===== src/rtl/stage_pkg.sv =====
// Shared types and LFSR helper for the sequence stage.
package stage_pkg;

   typedef enum logic [2:0] {StIdle, StGen, StArmed, StPass, StFail} stage_state_e;

   localparam int unsigned LfsrMaxW        = 64;
   localparam logic [15:0] DefaultLfsrTaps = 16'hB400;
   localparam logic [15:0] DefaultSeed     = 16'hACE1;

   // Galois right-shift step; callers zero-extend narrower states.
   function automatic logic [LfsrMaxW-1:0] lfsr_next(input logic [LfsrMaxW-1:0] state,
                                                     input logic [LfsrMaxW-1:0] taps);
      return (state >> 1) ^ (state[0] ? taps : '0);
   endfunction

endpackage


===== src/rtl/lfsr_galois.sv =====
// Loadable Galois LFSR; load has priority over step.
module lfsr_galois
   import stage_pkg::*;
#(
   parameter int unsigned       LFSR_W = 16,
   parameter logic [LFSR_W-1:0] TAPS   = DefaultLfsrTaps,
   parameter logic [LFSR_W-1:0] SEED   = DefaultSeed
) (
   input  logic              clk,
   input  logic              rst,
   input  logic              load,
   input  logic [LFSR_W-1:0] load_val,
   input  logic              step,
   output logic [LFSR_W-1:0] value
);

   logic [LFSR_W-1:0] value_q;

   always_ff @(posedge clk) begin
      if (rst) begin
         value_q <= SEED;
      end else if (load) begin
         value_q <= load_val;
      end else if (step) begin
         value_q <= LFSR_W'(lfsr_next(LfsrMaxW'(value_q), LfsrMaxW'(TAPS)));
      end
   end

   assign value = value_q;

endmodule


===== src/rtl/sequence_stage.sv =====
// Bomb-lab sequence stage: generates a code table from an LFSR, then checks presses in order.
module sequence_stage
   import stage_pkg::*;
#(
   parameter int unsigned       SEQ_LEN      = 8,
   parameter int unsigned       CODE_W       = 4,
   parameter int unsigned       LFSR_W       = 16,
   parameter logic [LFSR_W-1:0] LFSR_TAPS    = DefaultLfsrTaps,
   parameter logic [LFSR_W-1:0] DEFAULT_SEED = DefaultSeed,
   parameter int unsigned       MAX_STRIKES  = 3,
   parameter int unsigned       TIMEOUT_CYC  = 0
) (
   input  logic                             clk,
   input  logic                             rst,
   input  logic                             start,
   input  logic [LFSR_W-1:0]                seed_in,
   input  logic                             btn_valid,
   input  logic [CODE_W-1:0]                btn_code,
   output logic                             busy,
   output logic                             armed,
   output logic [$clog2(SEQ_LEN+1)-1:0]     progress,
   output logic [$clog2(MAX_STRIKES+1)-1:0] strikes,
   output logic [CODE_W-1:0]                exp_code,
   output logic                             success,
   output logic                             failure
);

   localparam int unsigned IdxW   = $clog2(SEQ_LEN);
   localparam int unsigned ProgW  = $clog2(SEQ_LEN + 1);
   localparam int unsigned StrW   = $clog2(MAX_STRIKES + 1);
   localparam int unsigned TimerW = (TIMEOUT_CYC == 0) ? 1 : $clog2(TIMEOUT_CYC + 1);

   stage_state_e      state_q, state_d;
   logic [IdxW-1:0]   idx_q, idx_d;
   logic [ProgW-1:0]  progress_q, progress_d;
   logic [StrW-1:0]   strikes_q, strikes_d;
   logic [TimerW-1:0] timer_q, timer_d;
   logic [CODE_W-1:0] exp_code_q, exp_code_d;
   logic [CODE_W-1:0] seq_table_q [SEQ_LEN-1:0];

   logic              lfsr_load, lfsr_step, do_start, strike;
   logic [LFSR_W-1:0] lfsr_val, lfsr_seed;
   logic [CODE_W-1:0] gen_code;

   assign lfsr_seed = (seed_in == '0) ? DEFAULT_SEED : seed_in;
   // Table entry is the post-step LFSR value, matching what the LFSR holds next cycle.
   assign gen_code  = CODE_W'(lfsr_next(LfsrMaxW'(lfsr_val), LfsrMaxW'(LFSR_TAPS)));

   lfsr_galois #(
      .LFSR_W (LFSR_W),
      .TAPS   (LFSR_TAPS),
      .SEED   (DEFAULT_SEED)
   ) u_lfsr (
      .clk      (clk),
      .rst      (rst),
      .load     (lfsr_load),
      .load_val (lfsr_seed),
      .step     (lfsr_step),
      .value    (lfsr_val)
   );

   always_ff @(posedge clk) begin
      if (rst) begin
         state_q    <= StIdle;
         idx_q      <= '0;
         progress_q <= '0;
         strikes_q  <= '0;
         timer_q    <= '0;
         exp_code_q <= '0;
      end else begin
         state_q    <= state_d;
         idx_q      <= idx_d;
         progress_q <= progress_d;
         strikes_q  <= strikes_d;
         timer_q    <= timer_d;
         exp_code_q <= exp_code_d;
      end
   end

   always_ff @(posedge clk) begin
      if (!rst && state_q == StGen) begin
         seq_table_q[idx_q] <= gen_code;
      end
   end

   always_comb begin
      state_d    = state_q;
      idx_d      = idx_q;
      progress_d = progress_q;
      strikes_d  = strikes_q;
      timer_d    = timer_q;
      lfsr_load  = 1'b0;
      lfsr_step  = 1'b0;
      strike     = 1'b0;
      do_start   = start && (state_q != StGen);
      if (do_start) begin
         state_d    = StGen;
         idx_d      = '0;
         progress_d = '0;
         strikes_d  = '0;
         timer_d    = '0;
         lfsr_load  = 1'b1;
      end else begin
         unique case (state_q)
            StGen: begin
               lfsr_step = 1'b1;
               if (idx_q == IdxW'(SEQ_LEN - 1)) begin
                  idx_d   = '0;
                  state_d = StArmed;
               end else begin
                  idx_d = idx_q + IdxW'(1);
               end
            end
            StArmed: begin
               // A press wins over a coincident timer expiry.
               if (btn_valid) begin
                  timer_d = '0;
                  if (btn_code == exp_code_q) begin
                     progress_d = progress_q + ProgW'(1);
                     if (progress_q == ProgW'(SEQ_LEN - 1)) begin
                        state_d = StPass;
                     end
                  end else begin
                     strike = 1'b1;
                  end
               end else if (TIMEOUT_CYC != 0) begin
                  if (timer_q == TimerW'(TIMEOUT_CYC - 1)) begin
                     timer_d = '0;
                     strike  = 1'b1;
                  end else begin
                     timer_d = timer_q + TimerW'(1);
                  end
               end
               if (strike) begin
                  progress_d = '0;
                  if (strikes_q >= StrW'(MAX_STRIKES - 1)) begin
                     strikes_d = StrW'(MAX_STRIKES);
                     state_d   = StFail;
                  end else begin
                     strikes_d = strikes_q + StrW'(1);
                  end
               end
            end
            default: ;
         endcase
      end
      exp_code_d = (state_d == StArmed) ? seq_table_q[IdxW'(progress_d)] : '0;
   end

   always_comb begin
      busy     = (state_q == StGen);
      armed    = (state_q == StArmed);
      success  = (state_q == StPass);
      failure  = (state_q == StFail);
      progress = progress_q;
      strikes  = strikes_q;
      exp_code = exp_code_q;
   end

endmodule


===== config.mk =====
export PLATFORM = asap7
export DESIGN_NAME = sequence_stage
export DESIGN_NICKNAME = d
export VERILOG_FILES = /design/src/rtl/stage_pkg.sv /design/src/rtl/lfsr_galois.sv /design/src/rtl/sequence_stage.sv
export SDC_FILE = /design/constraint.sdc
export NUM_CORES = 1
export LEC_CHECK = 0
export ABC_AREA = 1
export BUFFER_PORTS_ARGS = -buffer_cell BUFx3_ASAP7_75t_R
export CORE_MARGIN = 1.2
export CORE_UTILIZATION = 55
export CORNER = TC
export CTS_CLUSTER_SIZE = 30
export DETAILED_ROUTE_END_ITERATION = 8
export PLACE_DENSITY = 0.77
export SETUP_SLACK_MARGIN = 30.0
export SYNTH_ARGS = -nofsm -noshare
export SYNTH_HDL_FRONTEND = slang
export SYNTH_SLANG_ARGS = --single-unit

===== constraint.sdc =====
# times in ps, capacitances in fF
create_clock -name clk -period 390 [get_ports clk]
set_clock_uncertainty 5 [all_clocks]
set_input_delay 117 -clock clk [delete_from_list [all_inputs] [get_ports clk]]
set_output_delay 117 -clock clk [all_outputs]
set_load 1 [all_outputs]

# Word level (Yosys, flattened, before mapping)

Memories as Yosys holds them, arrays and structs flattened. A register that Yosys moved wholly into a read port is not among the register bits.
Cells that the tools add are included.

Flip-flop bits (word level): 28
Memories: 1
Output and inout bits: 14
RAM bits: 32
Word-level logic and storage cells: 61
Input port bits: 24

Reductions and logical operators: 11
Add/subtract/negate cells: 3
Bitwise logic cells: 2
Order comparisons: 1
Mux-type cells: 28
Equality and inequality tests: 9

Memories:

| name        | words | width | rd ports | clocked after Yosys merged registers in | wr ports | line                 | source |
|---|---|---|---|---|---|---|---|
| seq_table_q | 8     | 4     | 1        | 1                                       | 1        | sequence_stage.sv:39 | `logic [CODE_W-1:0] seq_table_q [SEQ_LEN-1:0];` |

Operators by type and width:

| cell                                                     | number |
|---|---|
| two-way mux 16 bit                                       | 4 |
| two-way mux 3 bit                                        | 10 |
| zero test 16 bit                                         | 1 |
| bitwise XOR 15 x 16 -> 16 bit                            | 1 |
| two-way mux 4 bit                                        | 3 |
| == test 3 x 2 -> 1 bit, second input constant            | 3 |
| two-way mux 1 bit                                        | 9 |
| == test 3 bit, second input constant                     | 2 |
| one-hot mux 3 bit (2 select lines)                       | 1 |
| nonzero test 2 bit                                       | 3 |
| adder 4 x 1 -> 4 bit, second input constant              | 1 |
| == test 4 x 3 -> 1 bit, second input constant            | 1 |
| == test 4 bit                                            | 1 |
| OR reduction 2 bit                                       | 2 |
| adder 3 x 1 -> 3 bit, second input constant              | 1 |
| == test 3 x 1 -> 1 bit, second input constant            | 1 |
| inequality test 3 x 1 -> 1 bit, second input constant    | 1 |
| AND reduction 3 bit                                      | 1 |
| adder 2 x 1 -> 2 bit, second input constant              | 1 |
| greater-or-equal comparator 2 bit, second input constant | 1 |
| logical AND 1 bit                                        | 2 |
| two-way mux 2 bit                                        | 1 |
| AND reduction 2 bit                                      | 1 |
| zero test 1 bit                                          | 1 |
| inverter 1 bit                                           | 1 |

# Depth between registers and ports, before layout

Gate-level depths: netlist of run 1.

Depth after elaboration: 11
Depth in mapped cells: 12
Gate-level depth less buffers: 10

# Hierarchy

A second synthesis of run 1 with hierarchy kept.

Cells, all modules: 457
Area total of the unflattened synthesis: 55.506 um^2

Modules (own cells, without submodules):

| module         | area an instance (um^2) | sequential area each (um^2) | cells an instance | times used |
|---|---|---|---|---|
| sequence_stage | 41.305                  | 13.997                      | 347               | 1 |
| lfsr_galois    | 14.201                  | 4.666                       | 110               | 1 |

# Worst setup path before layout of run 1

Ideal clock, no wire load.

Path type: input port to flip-flop
Start: input btn_valid
End: register exp_code_q[0], in the netlist exp_code[0], read port of seq_table_q
Data arrival time: 328.4 ps
Required time: 363.7 ps
Slack: 35.2 ps
Buffers on the path: 1
Setup time: 21.3 ps
Stages on the path: 10
Cells stage by stage: INVx1 > NOR3x1 > NAND2x1 > INVx1 > NOR2x2 > BUFx4f > NAND3x1 > AOI21x1 > OAI21x1 > AOI21x1

Word-level cells in the longest chain between the ends: 9
Elaborated cells between the ends (all ways): 15
Classes of those cells: eq/ne (1); mux (12); bitwise (1); reduce/logical (1)

Ends and longest elaborated chain:

| item                               | line                  | source |
|---|---|---|
| start: declaration                 | sequence_stage.sv:17  | `input logic btn_valid,` |
| two-way mux 1 bit                  | sequence_stage.sv:116 | `if (btn_valid) begin` |
| two-way mux 1 bit                  | sequence_stage.sv:104 | `unique case (state_q)` |
| two-way mux 1 bit                  | sequence_stage.sv:96  | `if (do_start) begin` |
| two-way mux 3 bit                  | sequence_stage.sv:134 | `if (strike) begin` |
| one-hot mux 3 bit (2 select lines) | sequence_stage.sv:104 |  |
| two-way mux 3 bit                  | sequence_stage.sv:96  |  |
| == test 3 x 2 -> 1 bit             | sequence_stage.sv:147 | `exp_code_d = (state_d == StArmed) ? seq_table_q[IdxW'(progress_d)] : '0;` |
| inverter 1 bit (no line)           | n/a                   |  |
| OR reduction 2 bit (no line)       | n/a                   |  |
| end: declaration                   | sequence_stage.sv:38  | `logic [CODE_W-1:0] exp_code_q, exp_code_d;` |

Several ways; a longest one is shown, not always the timed one. The select of a mux whose other input is x is not followed.
A chain may end at the register's enable or synchronous reset.

# Worst setup path in the final report of run 1

Start: register state_q[0]
End: output busy

Word-level cells in the longest chain between the ends: 1

Ends and longest elaborated chain:

| item                     | line                  | source |
|---|---|---|
| start: declaration       | sequence_stage.sv:33  | `stage_state_e state_q, state_d;` |
| start signal: assignment | sequence_stage.sv:64  | `state_q <= StIdle;` |
| start signal: assignment | sequence_stage.sv:71  | `state_q <= state_d;` |
| == test 3 x 1 -> 1 bit   | sequence_stage.sv:151 | `busy = (state_q == StGen);` |
| end: declaration         | sequence_stage.sv:19  | `output logic busy,` |

Every way passes these cells.

==> reports/results.txt, run 1 <==
Top FF cell, synth - DFFHQNx1
Post-Route Utilization - 64.78%
Sw Pwr - 123.5 uW
max frequency - 2848 MHz
number of max-cap violations - 0
CTS tree - done
die area - 145.7 um2
n_diodes - 0
Netlist Area Pre-Place - 51.42 um2
Worst-Margin Slew - 101.7 ps
vias in the first global route - 3239
cell taking the most area after synthesis - DFFHQNx1
vias per cell - 6.614
Pwr Density - 8226 mW/mm2
Worst Setup Start Kind - register
Max VDD drop - 3.375 mV
Net Sw Frac - 25.52%
first-pass GRT wire length - 1520 um
Total GRT Usage - 7.854%
GP Congestion - 0.5839
Syn Inst Count - 409
DP Area - 56.31 um2
Yosys reg bits - 64
DP HPWL - 689.6 um
Clk network pwr share - 37.8%
final period utilization - 90.03%
register area share after synthesis - 36.29%
DR pass1 iterations - 2
Internal - 360.5 uW
Leak - 53.98 nW
Synthesized Nets - 433
outcome - completed
nets - 477
DR WL M3 - 428 um
area share of the largest cell type after synthesis - 36.29%
DRT Wirelength - 915 um
clock latency at the later pin of the worst-skew pair - 65 ps
RSZ-0062 raised after global routing - false
GRT overflow - 0
Port Buffer Count - 37
Die Wd - 12.07 um
die height - 12.07 um
DRC viols - 0
TNS Setup - 0 ps
Total Power - 484.1 uW
CP arrival - 229 ps
top post-synthesis cells by area - DFFHQNx1, NOR2x1, AO21x1
Hold Vio Cnt, Final - 0
Pins Over Slew Limit - 0
Finished Layout Cells - 528
max_slew headroom - 68.21%
CTS root buf - BUFx2
routed length on M2 - 379 um
yosys warns - 1
WL M4 - 71 um
Crit Path Category - register to output port
fin crit period - 351.1 ps
CP Max Fanout - 17
Initial Util - 56.61%
Placed Instances - 510
HP Class - primary input to register
CTS Buffer Depth - 2
Clock Sinks - 64
# IOs - 38
final hold slack - 58.68 ps
sequential share of power - 46.3%
share of flip-flops with an asynchronous set or reset - 0%
Critical Path End Type - output port
Final setup viols - 0
wire length per cell - 1.733 um
deepest level of the CTS H-tree - 3
post-route cell area - 58.84 um2
DR iter-0 viols - 101
setup ws final - 38.90 ps
Layout Area Growth over Synthesis - 14.43%
Core ar. - 90.83 um2
via count - 3492
Final ANT Viol Nets - 0
filler instances - 490
CTS clk-pin slew, worst paths - 35 ps
Comb power frac - 16.0%
Data required, critical path - 268 ps
row count - 35
share of cells above drive strength 1 - 27.29%
largest net degree at the start of global routing - 23
Mapped Avg Cell Area - 0.1257 um2
Netlist cell types - 34
Setup WS pre-CTS - 12.79 ps
CTS Buf Count - 9
cell usage after synthesis, types with 2 or more instances:
cell,count
OR2x2,2
DFFHQNx1,64
BUFx3,3
INVx1,63
AO22x1,4
AND3x1,12
AO221x1,2
OAI21x1,33
XOR2x2,8
NAND3x1,16
BUFx6f,2
NOR2x2,3
NAND2x1,8
NOR3x1,2
AO21x1,44
OR3x1,3
OR4x1,4
OAI22x1,3
XNOR2x2,5
AOI21x1,22
BUFx2,7
OA21x2,18
AND2x2,20
NOR2x1,51
layout by cell type (no fill, tap or decap):
cell type  Yosys  layout
AOI221x1       1       1
DFFHQNx1      64      64
BUFx10         0       3
OR4x1          4       4
NOR2x1        51      51
INVx3          0       1
BUFx3          3      42
INVx5          1       1
BUFx24         0       2
AO22x1         4       4
AOI21x1       22      22
AND2x2        20      20
OAI22x1        3       3
NAND2x1        8       8
NAND2x2        1       1
INVx4          1       1
OAI21x1       33      33
AND4x1         1       1
OA211x2        1       1
OA21x2        18      18
OR2x2          2       2
OR3x1          3       3
NOR2x2         3       3
AO221x1        2       2
XNOR2x2        5       5
NOR3x2         1       1
BUFx2          7      10
AND3x1        12      11
AND3x2         0       1
BUFx6f         2       4
XOR2x2         8       8
NAND3x1       16      16
AOI22x1        1       1
AO21x1        44      44
NOR3x1         2       2
INVx2          1       1
INVx1         63      63
critical path: stages (launching register included):
cell and delay, ps:
DFFHQNx1 63, INVx2 13, AND3x2 36, BUFx6f 27, BUFx3 22
routing by layer:
layer / share of wire, % / vias to the layer above / track usage, %
M3: 47 / 179 / 14.34
M4: 7.8 / 32 / 1.514
M5: 3.8 / 0 / 3.345
M7: 0 / - / 0
M6: 0 / 0 / 0
M2: 41 / 1855 / 19.30
M1: - / 1426 / -
kinds of logic after synthesis:
logic type                Yosys count  synth area share [%]
AOI/OAI and AO/OA                 129                 26.88
xor gates and xnor gates           13                 4.054
buffers and inverters              79                 8.137
DFF                                64                 36.29
and+or+nand+nor                   124                 24.64
power by group through the flow:
stage          clock network, mW  logic, mW  registers (mW)
6_report                   0.183     0.0774           0.224
5_1_grt                    0.189     0.0817           0.225
4_1_cts                    0.183     0.0774           0.224
3_5_place_dp                   0     0.0764           0.233
3_3_place_gp                   0     0.0761           0.232
2_1_floorplan                  0     0.0644           0.231
final timing paths:
path                     from          endpoint  slack (ps)  cells after the start
min                       rst   u_lfsr.value[9]          59                      2
min reg2reg  u_lfsr.value[10]  u_lfsr.value[10]          63                      3
max                state_q[0]              busy          39                      4
max reg2reg        state_q[0]       exp_code[1]          53                     11
final cells by class:
| class | instances | area (um2) | share of cell area (%) |
|---|---|---|---|
| Clock inverter | 1 | 0.07290 | 0.1239 |
| Multi-Input combinational cell | 266 | 28.59 | 48.59 |
| Sequential cell | 64 | 18.66 | 31.71 |
| Tap cell | 70 | 2.041 | 3.469 |
| Timing Repair Buffer | 46 | 4.257 | 7.235 |
| Inverter | 66 | 3.003 | 5.104 |
| Clock buffer | 15 | 2.216 | 3.766 |
registers in the layout (all words and copies together) (netlist names):
signal and flops:
strikes 2, idx_q 3, u_lfsr.value 16, exp_code 4, state_q 3, progress 4, seq_table_q 32
what timing repair did:
action / in CTS / in global routing
gates resized for setup: 2 / 1
setup buffers: 2 / 0
hold buffers: 0 / 0
cloned: 0 / 0
endpoints found under the setup margin: 1 / 1
No activity file was read; power rests on OpenSTA's default activity.
==> run 2: changes to the inputs <==
CORE_UTILIZATION = 54   (was 55)
PLACE_DENSITY = 0.78   (was 0.77)
SETUP_SLACK_MARGIN = 15.0   (was 30.0)
clock period = 318 ps   (was 390 ps; I/O delays follow)
==> run 2 against run 1 <==
Net effect: utilization grew 4.6 points; sequential share of layout area is 2.3 points lower; hold slack got worse by 22 ps; sequential cell count unchanged; first-iteration DRC count shrank 40%; critical path depth did not move; non-clock buffer count is 23 higher; register-to-register slack worse by 40 ps; clock power is 23% higher; cell area increased by 7.7%; die area up 1.5%; worst setup slack got worse by 30 ps.
==> reports/results.txt, run 2 (same netlist as run 1, synthesis figures left out) <==
Critical Path Stages - 4 (unchanged)
crit path capture - armed
CTS Buf Count - 9 (unchanged)
row count - 35 (unchanged)
CP top delay family - flip-flops
vias per cell - 6.532 (-1.2%)
reg2reg end - exp_code[0]
DRT Wirelength - 971 um (+6.1%)
CTS root buf - BUFx2
routed length on M2 - 403 um (+6.3%)
number of max-cap violations - 0 (unchanged)
WL M4 - 82 um (+15%)
CP startpoint - state_q[0]
Initial Util - 56.30% (-0.32 points)
# IOs - 38 (unchanged)
largest net degree at the start of global routing - 19 (-17%)
DR iter-0 viols - 61 (-40%)
Max stage delay on crit path - 64 ps (about the same)
Max VDD drop - 3.431 mV (+1.7%)
die area - 147.8 um2 (+1.5%)
first-pass GRT wire length - 1623 um (+6.8%)
DP HPWL - 751.9 um (+9.0%)
DR WL M3 - 459 um (+7.2%)
max frequency - 3231 MHz
Crit Path Category - register to output port
vias in the first global route - 3492 (+7.8%)
RSZ-0062 raised after global routing - true
Layout Area Growth over Synthesis - 23.19%
Hold Vio Cnt, Final - 0 (unchanged)
via count - 3599 (+3.1%)
Total GRT Usage - 8.370% (+0.52 points)
HP Class - primary input to register
max reg flops - 32 (unchanged)
Data required, critical path - 218 ps (-50 ps)
CP Max Fanout - 3 (-14)
final hold slack - 36.92 ps (-21.75 ps)
Post-Route Utilization - 69.35% (+4.6 points)
CTS tree - done
Die Wd - 12.16 um (+0.74%)
Worst Setup Start Kind - register
CP max stage cell - DFFHQNx1
die height - 12.16 um (+0.74%)
share of cells above drive strength 1 - 34.30% (+7.0 points)
Leak - 61.90 nW (+15%)
n_diodes - 0 (unchanged)
Worst-Margin Slew - 89.37 ps (-12.35 ps)
Worst R2R Setup Slack - 13 ps (-40 ps)
WP buf/inv - 2 (-1)
most frequent cells in the layout - DFFHQNx1, INVx1, BUFx3, NOR2x1, AO21x1
DR pass1 iterations - 4 (+2)
Port Buffer Count - 37 (unchanged)
max_slew headroom - 72.07% (+3.9 points)
critical path, cell by cell - BUFx3, NAND2x2, NOR2x1, BUFx3
clock latency at the later pin of the worst-skew pair - 64 ps (about the same)
Core ar. - 91.34 um2 (+0.56%)
outcome - completed
Final setup viols - 0 (unchanged)
Clock Sinks - 64 (unchanged)
GRT overflow - 0 (unchanged)
Hold Buf Count CTS - 0 (unchanged)
CTS Buffer Depth - 2 (unchanged)
CTS clk-pin slew, worst paths - 37 ps (+2 ps)
fin crit period - 309.5 ps
Biggest register - seq_table_q
Reg2Reg Depth - 11 (unchanged)
Pwr Density - 9555 mW/mm2 (+16%)
DRC viols - 0 (unchanged)
Critical Path End Type - output port
final period utilization - 97.32%
CP most frequent cell - BUFx3
GP Congestion - 0.5786 (-0.91%)
Pins Over Slew Limit - 0 (unchanged)
reg2reg start - state_q[0]
deepest level of the CTS H-tree - 3 (unchanged)
nets - 500 (+4.8%)
Final ANT Viol Nets - 0 (unchanged)
WHS Path Cells - 2 (unchanged)
wire length per cell - 1.762 um (+1.7%)
CP arrival - 209 ps (-20 ps)
commonest non-fill, non-tap cell in the layout - DFFHQNx1
==> run 2: timing repair <==
action	CTS	global route
setup endpoints to repair	24	18
resized for setup	10	4
pin swaps	2	4
setup buffers	4	3
==> run 2: power by group <==
group	leakage (nW)	internal [mW]	switching (mW)
clock	3.16	0.130	0.0952
sequential	14.1	0.262	0.0124
combinational	44.7	0.0518	0.0539
==> run 2: layout make-up <==
class,count,area (um2)
clock buffers,13,2.041
inverters,66,3.062
flip-flops and latches,64,18.66
multi-input cells,266,30.12
repair buffers,69,7.144
well taps,70,2.041
fillers,462,27.99
clock inverters,3,0.2770
==> run 2: per-layer routing <==
layer  track usage (%)  up-vias  share of wire (%)
M1                   -     1464                  -
M3               15.84      174                 47
M4               2.167       30                8.4
M7                   0        -                  0
M5               2.619        0                2.7
M6                   0        0                  0
M2               20.28     1931                 42
==> run 2: how the worst min path moves through the flow <==
stage	startpoint	end
after floorplan	u_lfsr.value[6]	u_lfsr.value[6]
after global placement	u_lfsr.value[7]	u_lfsr.value[7]
after detailed placement	u_lfsr.value[7]	u_lfsr.value[7]
after CTS	rst	u_lfsr.value[9]
after global routing	rst	u_lfsr.value[9]
final	rst	u_lfsr.value[9]
==> run 2: stage by stage <==
step	power, mW	setup WS, ps	cell area, um2	cells	setup TNS, ps
after floorplan	0.3663	-7.336	52.84	409	-29.34
final	0.6053	8.517	63.35	551	0
after global routing	0.6206	-4.213	63.35	551	-6.802
after global placement	0.3856	-6.367	59.66	528	-25.02
after detailed placement	0.3871	-11.78	59.66	528	-45.57
after CTS	0.6045	5.879	62.85	548	0
==> run 3: changes to the inputs <==
BUFFER_PORTS_ARGS = not set   (was -buffer_cell BUFx3_ASAP7_75t_R)
CORE_MARGIN = not set   (was 1.2)
CORE_UTILIZATION = 55   (was 54)
DONT_BUFFER_PORTS = 1   (was not set)
PLACE_DENSITY = 0.76   (was 0.78)
==> run 3 against run 2 <==
Net effect: via count shrank 5.7%; utilization shrank 4.0 points; critical path depth shrank 1; register-to-register slack gained 3 ps; combinational power shrank 8%; non-clock buffer count shrank 39; hold slack lost 25 ps; maximum frequency grew 0.91%; final cell count shrank 7.1%.
==> reports/results.txt, run 3 (same netlist as run 1, synthesis figures left out) <==
Max stage delay on crit path - 70 ps (+6 ps)
final period utilization - 96.45% (-0.87 points)
routed length on M2 - 370 um (-8.2%)
sequential share of power - 48.1% (+2.7 points)
DP Area - 55.93 um2 (-6.3%)
outcome - completed
number of max-cap violations - 0 (unchanged)
Finished Layout Cells - 512 (-7.1%)
row count - 35 (unchanged)
CTS Buf Count - 9 (unchanged)
Final ANT Viol Nets - 0 (unchanged)
Core ar. - 90.83 um2 (-0.56%)
Data required, critical path - 218 ps (about the same)
WP buf/inv - 1 (-1)
HP Class - primary input to register
Clk network pwr share - 34.8% (-2.4 points)
Worst-Margin Slew - 85.84 ps (-3.523 ps)
GRT overflow - 0 (unchanged)
max_slew headroom - 73.17% (+1.1 points)
Port Buffer Count - 0 (-100%)
Worst Setup Start Kind - register
die height - 11.67 um (-4.0%)
Pins Over Slew Limit - 0 (unchanged)
nets - 461 (-7.8%)
Total Power - 570.1 uW (-5.8%)
commonest non-fill, non-tap cell in the layout - DFFHQNx1
RSZ-0062 raised after global routing - true
DR top layer - M5
Leak - 55.29 nW (-11%)
first-pass GRT wire length - 1522 um (-6.2%)
Hold Buf Count CTS - 0 (unchanged)
CP max stage cell - DFFHQNx1
Die Wd - 11.67 um (-4.0%)
Crit Path Category - register to output port
final hold slack - 11.93 ps (-24.99 ps)
CP top delay family - flip-flops
Sw Pwr - 158.4 uW (-1.9%)
deepest level of the CTS H-tree - 3 (unchanged)
most frequent cells in the layout - DFFHQNx1, INVx1, NOR2x1, AO21x1, OAI21x1
die area - 136.2 um2 (-7.9%)
vias in the first global route - 3257 (-6.7%)
post-route cell area - 59.38 um2 (-6.3%)
Clock Sinks - 64 (unchanged)
Biggest register - seq_table_q
Initial Util - 56.61% (+0.32 points)
Total GRT Usage - 8.675% (+0.31 points)
DRT Wirelength - 939 um (-3.3%)
DRC viols - 0 (unchanged)
Placed Instances - 486 (-8.0%)
fin crit period - 306.7 ps (-2.782 ps)
DR WL M3 - 452 um (-1.5%)
DP HPWL - 711.1 um (-5.4%)
WL M4 - 84 um (+2.4%)
CTS Buffer Depth - 2 (unchanged)
GP Congestion - 0.5685 (-1.7%)
Net Sw Frac - 27.78% (+1.1 points)
Max VDD drop - 3.823 mV (+11%)
critical path, cell by cell - NAND2x1, NOR2x1, BUFx3
CTS clk-pin slew, worst paths - 39 ps (+2 ps)
via count - 3393 (-5.7%)
Hold Vio Cnt, Final - 0 (unchanged)
Final setup viols - 0 (unchanged)
Layout Area Growth over Synthesis - 15.48%
CP Max Fanout - 3 (unchanged)
Comb power frac - 17.0% (-0.5 points)
DR iter-0 viols - 94 (+54%)
CTS tree - done
share of cells above drive strength 1 - 28.05% (-6.2 points)
wire length per cell - 1.834 um (+4.1%)
max reg flops - 32 (unchanged)
TNS Setup - 0 ps (unchanged)
largest net degree at the start of global routing - 20 (+1)
CTS root buf - BUFx2
clock latency at the later pin of the worst-skew pair - 65 ps (about the same)
DR pass1 iterations - 2 (-2)
max frequency - 3261 MHz (+0.91%)
Pwr Density - 9600 mW/mm2 (+0.47%)
CP arrival - 206 ps (-3 ps)
Critical Path End Type - output port
filler instances - 455 (-1.5%)
n_diodes - 0 (unchanged)
vias per cell - 6.627 (+1.5%)
# IOs - 38 (unchanged)
Internal - 411.7 uW (-7.2%)
[run 3: changes by cell type in the layout (fill, tap and decap cells not counted), sizes merged]
cell	previous run	this run
INV	69	70
BUF	82	42
[run 3: area by class of cell]
type                       count  area (um2)  share of cell area [%]
clock buffer                  12       1.648                   2.774
clock inverter                 4      0.3499                  0.5892
inverter                      66       3.091                   5.205
multi-input combinational    266       29.87                   50.31
sequential                    64       18.66                   31.43
tap                           70       2.041                   3.437
timing repair buffer          30       3.718                   6.261
[run 3: layer usage]
layer / up-vias / global-route usage (%)
M1: 1387 / -
M2: 1813 / 20.48
M3: 164 / 16.79
M4: 29 / 2.217
M5: 0 / 2.816
M6: 0 / 0
M7: - / 0
[run 3: timing repair]
item,4_1_cts,5_1_grt
cloned,0,2
pin swaps,2,3
setup buffers,4,4
endpoints found under the hold margin,0,0
endpoints found under the setup margin,15,11
gates resized for setup,4,3
[run 3: worst paths after layout]
kind                   startpoint              end  slack [ps]  depth (start not counted)
setup / recovery       state_q[2]            armed          11                          3
hold / removal                rst  u_lfsr.value[9]          12                          1
setup reg to reg       state_q[2]      exp_code[2]          15                          9
hold reg to reg   u_lfsr.value[7]  u_lfsr.value[7]          62                          2
[run 3: power by group through the flow]
stage | logic [mW] | registers (mW) | clock network [mW]
after floorplan | 0.0825 | 0.284 | 0
after global placement | 0.0911 | 0.285 | 0
after detailed placement | 0.0919 | 0.285 | 0
after CTS | 0.0938 | 0.275 | 0.199
after global routing | 0.102 | 0.276 | 0.208
final | 0.0971 | 0.274 | 0.199
[run 3: worst register-to-register path: stages (launching register included)]
cell and delay, ps:
DFFHQNx1 70, NAND2x1 30, NOR3x1 26, BUFx3 25, XOR2x2 36, NOR2x2 18
BUFx6f 29, AOI21x1 22, OAI21x1 14, AOI21x1 13
[run 3: stage by stage]
step / worst slack (ps) / util [%]
global placement: -1.875 / 61.57
detailed placement: -6.782 / 61.57
floorplan: -7.336 / -
CTS: 10.40 / 64.45
finish: 11.30 / 65.38
global route: 1.883 / 65.38
